File: config.mk
export PLATFORM = asap7
export DESIGN_NAME = fp_add_sub_stream
export DESIGN_NICKNAME = d
export VERILOG_FILES = /design/src/rtl/fp_stream_pkg.sv /design/src/rtl/fp_stream_fifo.sv /design/src/rtl/fp_add_sub_stream.sv
export SDC_FILE = /design/constraint.sdc
export NUM_CORES = 1
export LEC_CHECK = 0
export BUFFER_PORTS_ARGS = -buffer_cell BUFx2_ASAP7_75t_R
export CAP_MARGIN = 10
export CELL_PAD_IN_SITES_DETAIL_PLACEMENT = 0
export CELL_PAD_IN_SITES_GLOBAL_PLACEMENT = 1
export CORE_UTILIZATION = 41
export CORNER = BC
export CTS_BUF_LIST = BUFx4_ASAP7_75t_R
export CTS_CLUSTER_SIZE = 20
export DETAILED_ROUTE_END_ITERATION = 6
export GPL_TIMING_DRIVEN = 0
export PLACE_DENSITY = 0.74
export SKIP_CTS_REPAIR_TIMING = 1
export SYNTH_ARGS = -nofsm -noshare
export SYNTH_HDL_FRONTEND = slang
export SYNTH_SLANG_ARGS = --single-unit
File: constraint.sdc
# times in ps, capacitances in fF
create_clock -name clk -period 230 [get_ports clk]
set_clock_uncertainty 20 [all_clocks]
set_input_delay 34.5 -clock clk [delete_from_list [all_inputs] [get_ports clk]]
set_output_delay 34.5 -clock clk [all_outputs]
set_load 10 [all_outputs]
File: src/rtl/fp_stream_pkg.sv
// rtl/fp_stream_pkg.sv - shared constants and result entry type for the fp add/sub stream front-end
package fp_stream_pkg;
  localparam int FP_W      = 32;
  localparam int SIGN_BIT  = 31;
  localparam int DEF_TAG_W = 4;

  typedef struct packed {
    logic [FP_W-1:0]      q;
    logic [DEF_TAG_W-1:0] tag;
  } result_t;
endpackage

File: src/rtl/fp_stream_fifo.sv
// rtl/fp_stream_fifo.sv - first-word-fall-through FIFO, power-of-2 depth, async active-low reset
module fp_stream_fifo #(
  parameter int DEPTH = 4,
  parameter int WIDTH = 36
) (
  input  logic             clk,
  input  logic             rst_n,
  input  logic             wr_en,
  input  logic [WIDTH-1:0] wr_data,
  input  logic             rd_en,
  output logic [WIDTH-1:0] rd_data,
  output logic             empty
);
  localparam int AW = $clog2(DEPTH);

  logic [WIDTH-1:0] mem_q [DEPTH];
  logic [WIDTH-1:0] mem_d [DEPTH];
  logic [AW-1:0]    wr_ptr_q, wr_ptr_d;
  logic [AW-1:0]    rd_ptr_q, rd_ptr_d;
  logic [AW:0]      cnt_q, cnt_d;
  logic             do_rd;

  assign empty   = (cnt_q == '0);
  assign rd_data = mem_q[rd_ptr_q];
  assign do_rd   = rd_en && !empty;

  always_comb begin
    mem_d    = mem_q;
    wr_ptr_d = wr_ptr_q;
    rd_ptr_d = rd_ptr_q;
    cnt_d    = cnt_q;
    if (wr_en) begin
      mem_d[wr_ptr_q] = wr_data;
      wr_ptr_d        = wr_ptr_q + 1'b1;
    end
    if (do_rd) begin
      rd_ptr_d = rd_ptr_q + 1'b1;
    end
    case ({wr_en, do_rd})
      2'b10:   cnt_d = cnt_q + 1'b1;
      2'b01:   cnt_d = cnt_q - 1'b1;
      default: cnt_d = cnt_q;
    endcase
  end

  // Storage is cleared too so the head reads as zero out of reset.
  always_ff @(posedge clk or negedge rst_n) begin
    if (!rst_n) begin
      for (int i = 0; i < DEPTH; i++) begin
        mem_q[i] <= '0;
      end
      wr_ptr_q <= '0;
      rd_ptr_q <= '0;
      cnt_q    <= '0;
    end else begin
      mem_q    <= mem_d;
      wr_ptr_q <= wr_ptr_d;
      rd_ptr_q <= rd_ptr_d;
      cnt_q    <= cnt_d;
    end
  end
endmodule

File: src/rtl/fp_add_sub_stream.sv
// rtl/fp_add_sub_stream.sv - valid/ready wrapper around the fixed-latency fp_add_sub core with credit-sized output FIFO
module fp_add_sub_stream
  import fp_stream_pkg::*;
#(
  parameter int LATENCY    = 3,
  parameter int FIFO_DEPTH = 4,
  parameter int TAG_W      = 4
) (
  input  logic             clk,
  input  logic             areset_n,
  input  logic             in_valid,
  output logic             in_ready,
  input  logic [31:0]      in_a,
  input  logic [31:0]      in_b,
  input  logic             in_op,
  input  logic [TAG_W-1:0] in_tag,
  output logic             out_valid,
  input  logic             out_ready,
  output logic [31:0]      out_q,
  output logic [TAG_W-1:0] out_tag,
  output logic             busy,
  output logic             core_areset,
  output logic [31:0]      core_a,
  output logic [31:0]      core_b,
  input  logic [31:0]      core_q
);
  localparam int OCC_W = $clog2(FIFO_DEPTH + 1);
  // One extra stage covers the core's own sampling of core_a/core_b one edge after accept.
  localparam int DL    = LATENCY + 1;
  localparam int EW    = FP_W + TAG_W;

  logic [1:0]       rst_sync_q, rst_sync_d;
  logic [OCC_W-1:0] occ_q, occ_d;
  logic [FP_W-1:0]  core_a_q, core_a_d;
  logic [FP_W-1:0]  core_b_q, core_b_d;
  logic [DL-1:0]    dl_vld_q, dl_vld_d;
  logic [TAG_W-1:0] dl_tag_q [DL];
  logic [TAG_W-1:0] dl_tag_d [DL];
  logic             accept, pop, fifo_empty, fifo_wr;
  logic [EW-1:0]    fifo_wdata, fifo_rdata;

  assign core_areset = !rst_sync_q[1];
  assign in_ready    = !core_areset && (occ_q < OCC_W'(FIFO_DEPTH));
  assign accept      = in_valid && in_ready;
  assign out_valid   = !fifo_empty;
  assign pop         = out_valid && out_ready;
  assign busy        = (occ_q != '0);
  assign core_a      = core_a_q;
  assign core_b      = core_b_q;
  assign fifo_wr     = dl_vld_q[DL-1];
  assign fifo_wdata  = {core_q, dl_tag_q[DL-1]};
  assign out_q       = fifo_rdata[EW-1:TAG_W];
  assign out_tag     = fifo_rdata[TAG_W-1:0];

  always_comb begin
    rst_sync_d = {rst_sync_q[0], 1'b1};
    core_a_d   = core_a_q;
    core_b_d   = core_b_q;
    if (accept) begin
      core_a_d = in_a;
      core_b_d = {in_b[SIGN_BIT] ^ in_op, in_b[SIGN_BIT-1:0]};
    end
    dl_vld_d    = {dl_vld_q[DL-2:0], accept};
    dl_tag_d[0] = in_tag;
    for (int i = 1; i < DL; i++) begin
      dl_tag_d[i] = dl_tag_q[i-1];
    end
    case ({accept, pop})
      2'b10:   occ_d = occ_q + 1'b1;
      2'b01:   occ_d = occ_q - 1'b1;
      default: occ_d = occ_q;
    endcase
  end

  always_ff @(posedge clk or negedge areset_n) begin
    if (!areset_n) begin
      rst_sync_q <= '0;
      occ_q      <= '0;
      core_a_q   <= '0;
      core_b_q   <= '0;
      dl_vld_q   <= '0;
      for (int i = 0; i < DL; i++) begin
        dl_tag_q[i] <= '0;
      end
    end else begin
      rst_sync_q <= rst_sync_d;
      occ_q      <= occ_d;
      core_a_q   <= core_a_d;
      core_b_q   <= core_b_d;
      dl_vld_q   <= dl_vld_d;
      dl_tag_q   <= dl_tag_d;
    end
  end

  fp_stream_fifo #(
    .DEPTH (FIFO_DEPTH),
    .WIDTH (EW)
  ) u_fifo (
    .clk     (clk),
    .rst_n   (areset_n),
    .wr_en   (fifo_wr),
    .wr_data (fifo_wdata),
    .rd_en   (pop),
    .rd_data (fifo_rdata),
    .empty   (fifo_empty)
  );
endmodule

Yosys cells after proc, flatten, opt, wreduce, memory -nomap -nowiden
Cells that the tools add are included.
{"block": "op_classes", "addsub": 6, "n_mul": 0, "div": 0, "magnitude_cmp": 4, "n_eq_ne": 4, "n_shift": 0, "muxes": 8, "n_bitwise": 3, "reduce_logical": 11}
{"cell": "bitwise mux 144 bit", "n": 1}
{"cell": "2-to-1 mux 36 bit", "n": 3}
{"cell": "binary-select mux 36 bit (select 2 bit)", "n": 1}
{"cell": "demux 36 bit (select 2 bit)", "n": 1}
{"cell": "case mux 3 bit (2 select lines)", "n": 2}
{"cell": "adder 3 x 1 -> 3 bit (second input constant)", "n": 2}
{"cell": "greater-or-equal comparator 3 bit (second input constant)", "n": 2}
{"cell": "NOT 2 -> 3 bit", "n": 2}
{"cell": "subtractor 3 x 1 -> 3 bit (second input constant)", "n": 2}
{"cell": "logical AND 1 bit", "n": 5}
{"cell": "adder 2 x 1 -> 2 bit (second input constant)", "n": 2}
{"cell": "== test 2 x 1 -> 1 bit (second input constant)", "n": 2}
{"cell": "== test 2 bit (second input constant)", "n": 2}
{"cell": "nonzero test 2 bit", "n": 2}
{"cell": "logical NOT 3 bit", "n": 1}
{"cell": "< comparator 3 x 1 -> 1 bit (second input constant)", "n": 1}
{"cell": "< comparator 3 bit (second input constant)", "n": 1}
{"cell": "nonzero test 3 bit", "n": 1}
{"cell": "logical NOT 1 bit", "n": 2}
{"cell": "XOR 1 bit", "n": 1}
{"block": "totals", "register_bits": 240, "latch_bits": 0, "ramBits": 0, "romBits": 0, "word_cells": 52, "mem_count": 0}

Longest topological paths before layout
Gate-level depths: netlist of the first run.
{"block": "depth", "word_depth": 6, "mapped_depth": 8, "ltp_nobuf": 7}

Cells and area by module
From an unflattened synthesis of the first run, not the netlist that was laid out.
{"block": "unflattened", "hier_cells": 1120, "area_unflattened_um2": 168.268}
{"module": "fp_stream_fifo", "instances": 1, "cells_each": 783, "area_each_um2": 114.628, "seq_area_each_um2": 57.241}
{"module": "fp_add_sub_stream", "instances": 1, "cells_each": 337, "area_each_um2": 53.640, "seq_area_each_um2": 33.738}

Worst setup path before layout of the first run
OpenSTA, ideal clock, no wires.
{"block": "synth_path", "path_kind": "register -> register", "startpoint": "register rst_sync_q[1]", "endpoint": "register occ_q[2]", "t_arrival_ps": 195.8, "slack_ps": -0.5, "path_stages_with_launch": 8, "n_path_buf": 0, "period_less_slack_ps": 230.5, "cell_sequence": "DFFASRHQNx1 -> INVx1 -> AND2x4 -> NAND2x2 -> INVx4 -> AND3x1 -> AO32x1 -> XNOR2x2"}
{"block": "synth_via", "elab_chain_cells": 4}
{"element": "start, declared", "line_no": "fp_add_sub_stream.sv:32", "rtl": "logic [1:0] rst_sync_q, rst_sync_d;"}
{"element": "start signal, assigned", "line_no": "fp_add_sub_stream.sv:86", "rtl": "rst_sync_q <= rst_sync_d;"}
{"element": "logical AND 1 bit (*)", "line_no": "fp_add_sub_stream.sv:43", "rtl": "assign in_ready = !core_areset && (occ_q < OCC_W'(FIFO_DEPTH));"}
{"element": "named net in_ready", "line_no": "fp_add_sub_stream.sv:12", "rtl": "output logic in_ready,"}
{"element": "logical AND 1 bit (*)", "line_no": "fp_add_sub_stream.sv:44", "rtl": "assign accept = in_valid && in_ready;"}
{"element": "== test 2 x 1 -> 1 bit / == test 2 bit (equally long branches)", "line_no": "fp_add_sub_stream.sv:68", "rtl": "case ({accept, pop})"}
{"element": "case mux 3 bit (2 select lines) / nonzero test 2 bit (equally long branches)"}
{"element": "end signal, assigned", "line_no": "fp_add_sub_stream.sv:78", "rtl": "occ_q <= '0;"}
{"element": "end signal, assigned", "line_no": "fp_add_sub_stream.sv:87", "rtl": "occ_q <= occ_d;"}
{"element": "end, declared", "line_no": "fp_add_sub_stream.sv:33", "rtl": "logic [OCC_W-1:0] occ_q, occ_d;"}
The timed path passes the listed nets; every way through them passes the cells marked *.
A chain may end at the register's enable or synchronous reset.

Worst setup path in the final report of the first run
{"block": "layout_path", "startpoint": "register u_fifo.rd_ptr_q[0]", "endpoint": "output port out_q[30]"}
{"block": "layout_via", "elab_chain_cells": 4}
{"element": "start, declared", "line_no": "fp_stream_fifo.sv:19", "rtl": "logic [AW-1:0] rd_ptr_q, rd_ptr_d;"}
{"element": "start signal, assigned", "line_no": "fp_stream_fifo.sv:58", "rtl": "rd_ptr_q <= rd_ptr_d;"}
{"element": "NOT 2 -> 3 bit (not written as such)", "line_no": "fp_stream_fifo.sv:24", "rtl": "assign rd_data = mem_q[rd_ptr_q];"}
{"element": "binary-select mux 36 bit (select 2 bit)", "line_no": "fp_stream_fifo.sv:24"}
{"element": "2-to-1 mux 36 bit (not written as such) (2 in a row)", "line_no": "fp_stream_fifo.sv:24"}
{"element": "end, declared", "line_no": "fp_add_sub_stream.sv:19", "rtl": "output logic [31:0] out_q,"}
No other way between the ends. The select of a mux whose other input is x is not followed.

==> results of run 1 <==
layer usage:
| layer | global-route usage | part of all wire | up-vias |
|---|---|---|---|
| M6 | 0 | 0 | 0 |
| M2 | 0.218 | 0.36 | 7282 |
| M1 | - | - | 4982 |
| M5 | 0.0288 | 0.032 | 0 |
| M7 | 0 | 0 | - |
| M4 | 0.0444 | 0.12 | 166 |
| M3 | 0.184 | 0.49 | 809 |
registers in the layout, indices dropped and copies added (netlist names):
signal           count
core_a              32
occ_q                3
dl_tag_q             4
u_fifo.cnt_q         3
u_fifo.rd_ptr_q      2
core_b              32
rst_sync_q           2
u_fifo.mem_q       144
u_fifo.wr_ptr_q      2
dl_vld_q             4
dl_tag_d            12
worst max path at each step:
stage / startpoint / endpoint / cells after the start
after CTS: u_fifo.rd_ptr_q[1] / out_q[3] / 6
after detailed placement: u_fifo.rd_ptr_q[1] / out_q[3] / 6
after global placement: areset_n / u_fifo.mem_q[142] / 1
after floorplan: rst_sync_q[1] / occ_q[2] / 7
final: u_fifo.rd_ptr_q[0] / out_q[30] / 6
after global routing: u_fifo.rd_ptr_q[0] / out_q[5] / 5
placed cells by master (no fill, tap or decap), types with 3 or more instances in the layout:
cell,instances
BUFx6f,26
DFFASRHQNx1,240
NAND2x1,55
AND2x2,93
NOR2x1,134
INVx1,167
OA21x2,21
OR3x1,4
BUFx4,63
BUFx4f,24
OA211x2,36
XOR2x2,4
INVx2,4
BUFx2,555
XNOR2x2,6
AND3x1,9
TIEHIx1,241
BUFx3,40
OR2x2,3
AO21x1,262
kinds of logic after synthesis:
group / Yosys count
buffers and inverters: 238
other: 1
and+or+nand+nor: 302
DFF: 240
AOI/OAI and AO/OA: 321
xor gates and xnor gates: 11
cells in the mapped netlist, drive strengths merged:
cell type | count | area (µm²)
AO21 | 262 | 22.9
DFFASRHQN | 240 | 91.0
INV | 169 | 7.44
NOR2 | 134 | 11.7
AND2 | 94 | 8.28
BUF | 69 | 6.25
NAND2 | 57 | 5.10
OA211 | 36 | 4.20
OA21 | 21 | 2.14
AND3 | 9 | 0.787
XNOR2 | 7 | 1.14
OR3 | 4 | 0.350
XOR2 | 4 | 0.642
OR2 | 3 | 0.262
AO32 | 1 | 0.117
NAND3 | 1 | 0.292
OAI21 | 1 | 0.117
TIEHI | 1 | 0.0437
power by group:
part | total, mW | leakage (nW) | switching, mW | internal [mW]
sequential | 2.83 | 27.1 | 0.385 | 2.45
combinational | 5.48 | 81.3 | 3.16 | 2.32
clock | 1.22 | 4.93 | 0.570 | 0.649
cell type report:
cell class | count | area [µm²] | share of cell area
clock buffers | 63 | 6.43 | 0.0280
multi-input cells | 634 | 58.1 | 0.253
tie cells | 241 | 10.5 | 0.0459
well taps | 146 | 4.26 | 0.0185
flip-flops and latches | 240 | 91.0 | 0.396
clock inverters | 4 | 0.233 | 0.00102
inverters | 169 | 7.48 | 0.0326
repair buffers | 581 | 44.6 | 0.194
plain buffers | 69 | 7.19 | 0.0313
worst max-delay path, stage by stage (launching register included):
cell and delay (ps):
DFFASRHQNx1 47, BUFx6f 20, BUFx6f 19, NAND2x1 8, OA211x2 26, AO21x1 18
BUFx4f 20
==> impl_summary.log, run 1 <==
[metrics] global-route wire length before repair: 5830 µm
[metrics] failing checks: negative hold slack, negative setup slack
[metrics] adder-cell area share of the yosys netlist: 0
[metrics] synthesized-area fraction occupied by ao, oa, aoi and oai cells: 0.181
[metrics] buffer depth of the longest clock path: 3
[metrics] final design utilization: 0.587
[metrics] sum of negative setup slack: -2150 ps
[metrics] width of the die: 21.9 µm
[metrics] post-placement worst setup slack: -27.6 ps
[metrics] number of unique standard cell types used by synthesis: 26
[metrics] standard-cell row count: 73
[metrics] post-synthesis instance total: 1,113
[metrics] number of H-tree branching levels: 2
[metrics] Arrival @ worst endpoint: 239 ps
[metrics] maximum fanout encountered on the critical timing path: 10
[metrics] DRC violations left: 0
[metrics] simple logic cell fraction of the synthesized area: 0.165
[metrics] dpl cell area: 193 µm²
[metrics] sequential-to-total area share from yosys stat: 0.559
[metrics] WHS: -33.5 ps
[metrics] total global routing track utilization: 0.0962
[metrics] number of buffers inserted during clock tree synthesis: 43
[metrics] starting density of the core: 0.416
[metrics] wire length on M3: 2040 µm
[metrics] nets: 2,084
[metrics] endpoint kind of the worst setup timing path: output port
[metrics] post-CTS clock slew at the launch and capture registers of the worst setup and hold paths: 13 ps
[metrics] Hold Path Depth: 3
[metrics] max_slew headroom: 0.525
[metrics] number of global-route vias before repair: 10,600
[metrics] cell area after synthesis: 163 µm²
[metrics] CTS tree: done
[metrics] M2 routed wirelength after detailed routing: 1510 µm
[metrics] GP Congestion: 0.558
[metrics] f_max: 3.41 GHz
[metrics] power density of the placed cells: 41,500 nW/µm²
[metrics] total count of max-transition violations in the final report: 0
[metrics] worst min path class: input port to flop
[metrics] detailed-route wire length per cell: 1.95 µm
[metrics] detailed-router iteration count before antenna repair: 4
[metrics] post-route total power: 9.53 mW
[metrics] die height: 21.9 µm
[metrics] global route total overflow: 0
[metrics] unrepaired setup endpoints after global routing: true
[metrics] detailed placer's ending HPWL: 2590 µm
[metrics] required time at the worst-slack endpoint: 176 ps
[metrics] Hold Vio Cnt, Final: 54
[metrics] count of fill cells added during filler insertion: 2,146
[metrics] main combinational cell family by area after synthesis: compound AO/OA/AOI/OAI gates
[metrics] total number of clock tree sinks: 240
[metrics] static leakage: 113 nW
[metrics] maximum number of pins on one net before global-route repair: 86
[metrics] Slew @ Worst Pin: 152 ps
[metrics] peak supply drop: 11.9 mV
[metrics] latest clock arrival within the worst-skew pair: 71 ps
[metrics] endpoint of the lowest-slack register-to-register path: u_fifo.mem_q[82]
[metrics] Worst setup SP type: flop
[metrics] number of violations reported at the end of detailed-routing iteration 0: 255
[metrics] FF+latch count, synth: 240
[metrics] Port-buffer cells: 208
[metrics] CTS root buffer: BUFx4
[metrics] category of the most critical setup path: flop to output port
[metrics] worst flop-to-flop path startpoint: dl_vld_q[3]
[metrics] Ports: 209
[metrics] Final min period: 294 ps
[metrics] Ys Warns: 1
[metrics] Min-Delay Endpoint: dl_tag_d[8]
[metrics] internal reg-to-reg setup slack: 9 ps
[metrics] result of the run: finished, violations left
[metrics] die area: 481 µm²
[metrics] portion of the clock cycle consumed by the worst path in the final layout: 1.28
[metrics] count of maximum capacitance violations: 0
[metrics] Setup violations, final: 36
[metrics] antenna diode instance count: 0
[metrics] startpoint of the worst hold path: in_tag[0]
[metrics] Post-Syn Area per Cell: 0.146 µm²
[metrics] sum of routed wire length over all layers: 4180 µm
[metrics] non-filler instance count after layout: 2,147
[metrics] depth of the most critical reg-to-reg path: 7
[metrics] XOR/XNOR Fraction of Synth Area: 0.0109
[metrics] routed via count divided by cell count: 6.17
[metrics] Final WS setup: -63.5 ps
[metrics] Placed Cells: 1,709
[metrics] total via count after detailed routing: 13,200
[metrics] antenna violation net count after detailed routing: 0
[metrics] fraction of layout cells with a size suffix above 1: 0.443
[metrics] Layout Area Growth over Synthesis: 41.1%
[metrics] standard cell core area: 392 µm²
[metrics] total non-filler cell area in the finished layout: 230 µm²
[metrics] wire length on M4: 493 µm
Power figures use the tool's default switching activity.
==> run 2, diff against run 1 <==
Settings changed: SKIP_CTS_REPAIR_TIMING 1 to default.
==> run 2 against run 1 <==
  * The flow finishes with violations (negative setup slack)
  * Via count up 4.2%
  * Critical path depth stayed put
  * Maximum frequency is 0.22% lower
  * Count of clock-buffer cells in the layout unchanged
  * Die area did not move
  * Setup slack worse by 0.65 ps
  * Flip-flop and latch count is the same
  * First-iteration DRC count down 2.7%
==> impl_summary.log, run 2 (synthesis results as in run 1) <==
[metrics] peak supply drop: 15.7 mV (was 11.9 mV)
[metrics] flip-flop count of the largest register after layout: 144 (unchanged)
[metrics] total non-filler cell area in the finished layout: 240 µm² (was 230 µm²)
[metrics] global-route wire length before repair: 6560 µm (was 5830 µm)
[metrics] post-CTS clock slew at the launch and capture registers of the worst setup and hold paths: 13 ps (about the same)
[metrics] most common cell after layout, fill and taps aside: BUFx2 (unchanged)
[metrics] Final WS setup: -64.2 ps (was -63.5 ps)
[metrics] category of the most critical setup path: flop to output port (unchanged)
[metrics] sum of routed wire length over all layers: 4420 µm (was 4180 µm)
[metrics] number of H-tree branching levels: 2 (unchanged)
[metrics] commonest cells after routing, fill and taps aside: 647 x BUFx2, 260 x AO21x1, 241 x TIEHIx1 (was 555 x BUFx2, 262 x AO21x1, 241 x TIEHIx1)
[metrics] width of the die: 21.9 µm (unchanged)
[metrics] power density of the placed cells: 42,000 nW/µm² (was 41,500 nW/µm²)
[metrics] nets: 2,188 (was 2,084)
[metrics] DRC violations left: 0 (unchanged)
[metrics] combinational cell fraction of total power: 0.597 (was 0.575)
[metrics] M3 GRT Util: 0.217 (was 0.184)
[metrics] fraction of layout cells with a size suffix above 1: 0.471 (was 0.443)
[metrics] sum of negative setup slack: -2167 ps (was -2150 ps)
[metrics] latest clock arrival within the worst-skew pair: 71 ps (about the same)
[metrics] worst min path class: input port to flop (unchanged)
[metrics] routed via count divided by cell count: 6.13 (was 6.17)
[metrics] power share of the sequential group: 0.282 (was 0.297)
[metrics] area used by multi-input combinational logic: 58.1 µm² (about the same)
[metrics] Worst setup SP type: flop (unchanged)
[metrics] die area: 481 µm² (unchanged)
[metrics] result of the run: finished, violations left (unchanged)
[metrics] total number of clock tree sinks: 240 (unchanged)
[metrics] maximum number of pins on one net before global-route repair: 86 (unchanged)
[metrics] non-filler instance count after layout: 2,251 (was 2,147)
[metrics] Hold Vio Cnt, Final: 0 (was 54)
[metrics] Arrival @ worst endpoint: 240 ps (was 239 ps)
[metrics] detailed-router iteration count before antenna repair: 4 (unchanged)
[metrics] critical path cell sequence: BUFx6f > BUFx12f > NAND2x1 > OA211x2 > AO21x1 > BUFx6f (was BUFx6f > BUFx6f > NAND2x1 > OA211x2 > AO21x1 > BUFx4f)
[metrics] antenna diode instance count: 0 (unchanged)
[metrics] buffer depth of the longest clock path: 3 (unchanged)
[metrics] die height: 21.9 µm (unchanged)
[metrics] max_slew headroom: 0.235 (was 0.525)
[metrics] Critical Path Most Common Cell: BUFx6f (unchanged)
[metrics] CP top delay family: buffers and inverters (unchanged)
[metrics] post-placement worst setup slack: -27.6 ps (unchanged)
[metrics] maximum fanout encountered on the critical timing path: 8 (was 10)
[metrics] static leakage: 121 nW (was 113 nW)
[metrics] unrepaired setup endpoints after global routing: true (unchanged)
[metrics] Ports: 209 (unchanged)
[metrics] dpl cell area: 193 µm² (unchanged)
[metrics] post-route total power: 10.1 mW (was 9.53 mW)
[metrics] total global routing track utilization: 0.107 (was 0.0962)
[metrics] switching power: 4.24 mW (was 4.12 mW)
[metrics] f_max: 3.40 GHz (was 3.41 GHz)
[metrics] buffering stage count on the worst path with inverters included: 3 (unchanged)
[metrics] Layout Area Growth over Synthesis: 47.3% (was 41.1%)
[metrics] detailed-route wire length per cell: 1.96 µm (was 1.95 µm)
[metrics] detailed placer's ending HPWL: 2590 µm (unchanged)
[metrics] most crowded layer after global routing: M2 (unchanged)
[metrics] required time at the worst-slack endpoint: 176 ps (about the same)
[metrics] Critical Path Max Stage Delay: 51 ps (was 47 ps)
[metrics] starting density of the core: 0.416 (unchanged)
[metrics] failing checks: negative setup slack (was negative hold slack, negative setup slack)
[metrics] number of buffers inserted during clock tree synthesis: 43 (unchanged)
[metrics] CTS root buffer: BUFx4 (unchanged)
[metrics] standard cell core area: 392 µm² (unchanged)
[metrics] Top reg by flops: u_fifo.mem_q (unchanged)
[metrics] final design utilization: 0.612 (was 0.587)
[metrics] CTS tree: done (unchanged)
[metrics] global route total overflow: 0 (unchanged)
[metrics] Sw Ratio: 0.422 (was 0.432)
[metrics] clock power share: 0.121 (was 0.128)
[metrics] endpoint kind of the worst setup timing path: output port (unchanged)
[metrics] portion of the clock cycle consumed by the worst path in the final layout: 1.28 (about the same)
[metrics] Setup violations, final: 36 (unchanged)
[metrics] Final min period: 294 ps (about the same)
[metrics] cell with the largest stage delay on the worst path: DFFASRHQNx1 (unchanged)
[metrics] standard-cell row count: 73 (unchanged)
[metrics] fraction of M4 tracks used by global routing: 0.0439 (was 0.0444)
[metrics] Port-buffer cells: 208 (unchanged)
[metrics] count of maximum capacitance violations: 0 (unchanged)
[metrics] GP Congestion: 0.558 (unchanged)
[metrics] Placed Cells: 1,709 (unchanged)
[metrics] number of global-route vias before repair: 12,700 (was 10,600)
[metrics] number of violations reported at the end of detailed-routing iteration 0: 248 (was 255)
[metrics] Slew @ Worst Pin: 245 ps (was 152 ps)
[metrics] total count of max-transition violations in the final report: 0 (unchanged)
[metrics] WHS: 6.66 ps (was -33.5 ps)
[metrics] total via count after detailed routing: 13,800 (was 13,200)
[metrics] GR M2 Demand/Resource: 0.235 (was 0.218)
[metrics] internal power consumption: 5.82 mW (was 5.42 mW)
[metrics] Register Area: 91.0 µm² (unchanged)
[metrics] antenna violation net count after detailed routing: 0 (unchanged)
[metrics] count of fill cells added during filler insertion: 2,072 (was 2,146)
-- run 2: changes by cell type in the layout (fill, tap and decap cells not counted), sizes merged --
cell | previous run | this run
BUF | 713 | 817
-- run 2: metal layers --
layer	up-vias	routed length, µm
M7	-	0
M6	0	0
M5	0	136
M4	160	514
M1	5189	-
M2	7543	1570
M3	905	2200
-- run 2: layout make-up --
cell class | instances | share of cell area
Clock buffer | 63 | 0.0268
Buffer | 68 | 0.0327
Inverter | 169 | 0.0312
Clock inverter | 4 | 0.000973
Sequential cell | 240 | 0.379
Timing Repair Buffer | 686 | 0.225
Tie cell | 241 | 0.0440
Tap cell | 146 | 0.0178
Multi-Input combinational cell | 634 | 0.242
-- run 2: worst paths after layout --
path / start / slack (ps) / end / cells after the start
worst max-delay path: u_fifo.rd_ptr_q[0] / -64 / out_q[0] / 6
worst min-delay path: in_valid / 7 / core_b[20] / 6
worst max register to register: rst_sync_q[1] / 5 / core_a[29] / 10
worst min register to register: dl_tag_d[3] / 8 / dl_tag_q[3] / 1
max in group asynchronous: areset_n / 99 / core_a[10] / 5
min in group asynchronous: areset_n / 12 / core_b[0] / 6
-- run 2: what timing repair did --
item	CTS	global route
cloned	4	0
gates resized for setup	173	15
endpoints found under the hold margin	275	31
endpoints found under the setup margin	38	64
setup buffers	6	14
pin swaps	0	3
hold buffers	361	91
-- run 2: power by group through the flow --
stage,Clock (mW),Combinational (mW),Sequential [mW]
5_1_grt,1.29,6.20,2.87
4_1_cts,1.23,5.82,2.83
3_5_place_dp,0,4.88,2.86
6_report,1.22,6.00,2.84
2_1_floorplan,0,3.97,2.83
3_3_place_gp,0,4.87,2.88
-- run 2: worst register-to-register path, stage by stage, from the launching register on --
cell	delay, ps
DFFASRHQNx1	44
INVx1	11
AND2x4	16
NAND2x2	13
INVx4	15
BUFx12f	17
BUFx6f	19
AND2x2	17
BUFx2	13
AO21x1	12
BUFx2	14
==> run 3, diff against run 2 <==
Settings changed: PLACE_DENSITY 0.74 to 0.73, SYNTH_HIERARCHICAL from default to 1, SYNTH_MINIMUM_KEEP_SIZE from default to 0.
==> run 3 against run 2 <==
  * Non-clock buffer count fell by 9
  * Largest power group unchanged
  * Sequential power rose by 2%
  * Combinational power fell by 2%
  * Critical path depth did not move
  * Final cell count barely moved
  * Setup slack improved by 5.2 ps
  * Synthesized area rose by 3.4%
  * The flow still finishes with violations (negative setup slack)
==> impl_summary.log, run 3 <==
[metrics] result of the run: finished, violations left (unchanged)
[metrics] failing checks: negative setup slack (unchanged)
[metrics] routed via count divided by cell count: 5.96 (was 6.13)
[metrics] fraction of layout cells with a size suffix above 1: 0.512 (was 0.471)
[metrics] GP Congestion: 0.554 (was 0.558)
[metrics] power density of the placed cells: 41,300 nW/µm² (was 42,000 nW/µm²)
[metrics] static leakage: 126 nW (was 121 nW)
[metrics] detailed-route wire length per cell: 1.85 µm (was 1.96 µm)
[metrics] FF+latch count, synth: 240 (unchanged)
[metrics] commonest cells after routing, fill and taps aside: 633 x BUFx2, 241 x TIEHIx1, 240 x DFFASRHQNx1 (was 647 x BUFx2, 260 x AO21x1, 241 x TIEHIx1)
[metrics] global route total overflow: 0 (unchanged)
[metrics] post-route total power: 10.0 mW (was 10.1 mW)
[metrics] most common cell after layout, fill and taps aside: BUFx2 (unchanged)
[metrics] max_slew headroom: 0.390 (was 0.235)
[metrics] post-placement worst setup slack: -2.52 ps (was -27.6 ps)
[metrics] starting density of the core: 0.417 (was 0.416)
[metrics] sequential-to-total area share from yosys stat: 0.541 (was 0.559)
[metrics] synth cell count leaders: 240 x DFFASRHQNx1, 182 x NOR2x1, 167 x INVx1 (was 262 x AO21x1, 240 x DFFASRHQNx1, 168 x INVx1)
[metrics] dominant cell by count in the synthesized netlist: DFFASRHQNx1 (was AO21x1)
[metrics] nets: 2,184 (was 2,188)
[metrics] width of the die: 22.3 µm (was 21.9 µm)
[metrics] cell area after synthesis: 168 µm² (was 163 µm²)
[metrics] number of buffers inserted during clock tree synthesis: 43 (unchanged)
[metrics] number of unique standard cell types used by synthesis: 28 (was 26)
[metrics] total via count after detailed routing: 13,400 (was 13,800)
[metrics] die height: 22.3 µm (was 21.9 µm)
[metrics] critical path startpoint: u_fifo/rd_ptr_q[0] (was u_fifo.rd_ptr_q[0])
[metrics] total number of clock tree sinks: 240 (unchanged)
[metrics] post-CTS clock slew at the launch and capture registers of the worst setup and hold paths: 13 ps (about the same)
[metrics] count of fill cells added during filler insertion: 2,238 (was 2,072)
[metrics] fraction of M4 tracks used by global routing: 0.0468 (was 0.0439)
[metrics] count of maximum capacitance violations: 0 (unchanged)
[metrics] Ys Warns: 33 (was 1)
[metrics] GR M2 Demand/Resource: 0.212 (was 0.235)
[metrics] M2 routed wirelength after detailed routing: 1510 µm (was 1570 µm)
[metrics] Layout Area Growth over Synthesis: 44.4% (was 47.3%)
[metrics] Ports: 209 (unchanged)
[metrics] f_max: 3.46 GHz (was 3.40 GHz)
[metrics] die area: 495 µm² (was 481 µm²)
[metrics] Port-buffer cells: 208 (unchanged)
[metrics] Setup violations, final: 36 (unchanged)
[metrics] number of H-tree branching levels: 2 (unchanged)
[metrics] maximum number of pins on one net before global-route repair: 85 (was 86)
[metrics] CTS tree: done (unchanged)
[metrics] share of synthesized registers carrying an async set or reset: 1.00 (unchanged)
[metrics] total global routing track utilization: 0.0980 (was 0.107)
[metrics] category of the most critical setup path: flop to output port (unchanged)
[metrics] Worst setup SP type: flop (unchanged)
[metrics] Post-Syn Area per Cell: 0.150 µm² (was 0.146 µm²)
[metrics] worst min path class: input port to flop (unchanged)
[metrics] final design utilization: 0.602 (was 0.612)
[metrics] worst flop-to-flop path startpoint: occ_q[2] (was rst_sync_q[1])
[metrics] required time at the worst-slack endpoint: 176 ps (about the same)
[metrics] total non-filler cell area in the finished layout: 243 µm² (was 240 µm²)
[metrics] WHS: 9.06 ps (was 6.66 ps)
[metrics] number of violations reported at the end of detailed-routing iteration 0: 185 (was 248)
[metrics] DRC violations left: 0 (unchanged)
[metrics] Synth Flop Type: DFFASRHQNx1 (unchanged)
[metrics] wire length on M3: 2050 µm (was 2200 µm)
[metrics] standard-cell row count: 74 (was 73)
[metrics] peak supply drop: 13.4 mV (was 15.7 mV)
[metrics] antenna violation net count after detailed routing: 0 (unchanged)
[metrics] Arrival @ worst endpoint: 234 ps (was 240 ps)
[metrics] detailed-router iteration count before antenna repair: 4 (unchanged)
[metrics] detailed placer's ending HPWL: 2590 µm (about the same)
[metrics] antenna diode instance count: 0 (unchanged)
[metrics] Final min period: 289 ps (was 294 ps)
[metrics] Hold Vio Cnt, Final: 0 (unchanged)
[metrics] CTS root buffer: BUFx4 (unchanged)
[metrics] flip-flop count of the largest register after layout: 144 (unchanged)
[metrics] portion of the clock cycle consumed by the worst path in the final layout: 1.26 (was 1.28)
[metrics] endpoint of the lowest-slack register-to-register path: core_a[17] (was core_a[29])
[metrics] largest cells by area after synthesis: DFFASRHQNx1 54%, NOR2x1 9.5%, AO21x2 8.2% (was DFFASRHQNx1 56%, AO21x1 14%, NOR2x1 7.2%)
[metrics] post-synthesis instance total: 1,120 (was 1,113)
[metrics] buffer depth of the longest clock path: 3 (unchanged)
[metrics] standard cell core area: 404 µm² (was 392 µm²)
[metrics] Final WS setup: -58.9 ps (was -64.2 ps)
[metrics] last element of the critical path: out_q[26] (was out_q[0])
[metrics] post-synth top area cell: DFFASRHQNx1 (unchanged)
[metrics] M3 GRT Util: 0.200 (was 0.217)
[metrics] maximum fanout encountered on the critical timing path: 10 (was 8)
[metrics] number of global-route vias before repair: 12,500 (was 12,700)
[metrics] depth of the most critical reg-to-reg path: 9 (was 10)
[metrics] Top reg by flops: u_fifo/mem_q (was u_fifo.mem_q)
[metrics] dpl cell area: 199 µm² (was 193 µm²)
[metrics] internal reg-to-reg setup slack: 11 ps (was 5 ps)
[metrics] latest clock arrival within the worst-skew pair: 71 ps (about the same)
[metrics] sum of routed wire length over all layers: 4160 µm (was 4420 µm)
[metrics] unrepaired setup endpoints after global routing: true (unchanged)
[metrics] most crowded layer after global routing: M2 (unchanged)
[metrics] Slew @ Worst Pin: 195 ps (was 245 ps)
[metrics] top cell type's share of synthesized area: 0.541 (was 0.559)
[metrics] global-route wire length before repair: 6310 µm (was 6560 µm)
[metrics] wire length on M4: 465 µm (was 514 µm)
[metrics] total count of max-transition violations in the final report: 0 (unchanged)
[metrics] endpoint kind of the worst setup timing path: output port (unchanged)
[run 3: changes by cell type in the layout (fill, tap and decap cells not counted), sizes merged, moves of 2 or more]
cell and change:
OA21 -14, BUF -7, XOR2 -4, AND2 -31, OR3 +2, NAND2 -19
AO21 +16, NOR2 +48
[run 3: routing by layer]
| metal | part of all wire | vias to the layer above |
|---|---|---|
| M1 | - | 5196 |
| M2 | 0.36 | 7319 |
| M3 | 0.49 | 767 |
| M4 | 0.11 | 137 |
| M5 | 0.031 | 0 |
| M6 | 0 | 0 |
| M7 | 0 | - |
[run 3: worst min path at each step]
stage / from / to / slack (ps) / cells after the start
finish: core_q[17] / u_fifo/mem_q[129] / 9 / 6
global placement: dl_vld_q[0] / dl_vld_q[1] / 11 / 1
CTS: in_tag[3] / dl_tag_d[11] / -40 / 3
detailed placement: dl_tag_d[6] / dl_tag_d[2] / 11 / 1
floorplan: areset_n / core_a[0] / -2 / 0
global route: core_q[7] / u_fifo/mem_q[47] / 3 / 6
[run 3: metrics by stage]
stage	std cells	TNS, ps
global route	2250	-2408
CTS	2154	-2132
global placement	1715	-30293
floorplan	1359	0
finish	2250	-1972
detailed placement	1718	-9.05
[run 3: logic make-up after synthesis]
| logic type | after synthesis | synth area share |
|---|---|---|
| flip-flops | 240 | 0.541 |
| XOR/XNOR | 8 | 0.00762 |
| buffers and inverters | 241 | 0.102 |
| AO/OA/AOI/OAI | 324 | 0.188 |
| other | 2 | 0.000520 |
| AND/OR/NAND/NOR | 305 | 0.162 |
[run 3: critical path: stages, from the launching register on]
cell         delay, ps
DFFASRHQNx1         46
BUFx6f              21
BUFx6f              19
NAND2x1              7
OA211x2             26
AO21x1              20
BUFx6f              19
[run 3: what timing repair did]
item / CTS / global route
setup endpoints to repair: 39 / 39
endpoints found under the hold margin: 396 / 28
pin swaps: 0 / 1
resized for setup: 105 / 19
setup buffers: 6 / 6
hold buffers: 362 / 90
[run 3: layout make-up]
class                      instances  area [µm²]  area share
inverter                         171        7.64      0.0314
multi-input combinational        637        60.1       0.247
clock buffer                      65        6.63      0.0273
timing repair buffer             675        52.1       0.214
buffer                            70        10.5      0.0434
sequential                       240        91.0       0.374
clock inverter                     3       0.175    0.000720
tie                              241        10.5      0.0434
tap                              148        4.32      0.0178
[run 3: report_power, final]
part	internal, mW	total (mW)	switching, mW
logic	2.69	5.90	3.21
clock network	0.668	1.24	0.567
registers	2.45	2.90	0.449
total	5.81	10.0	4.22
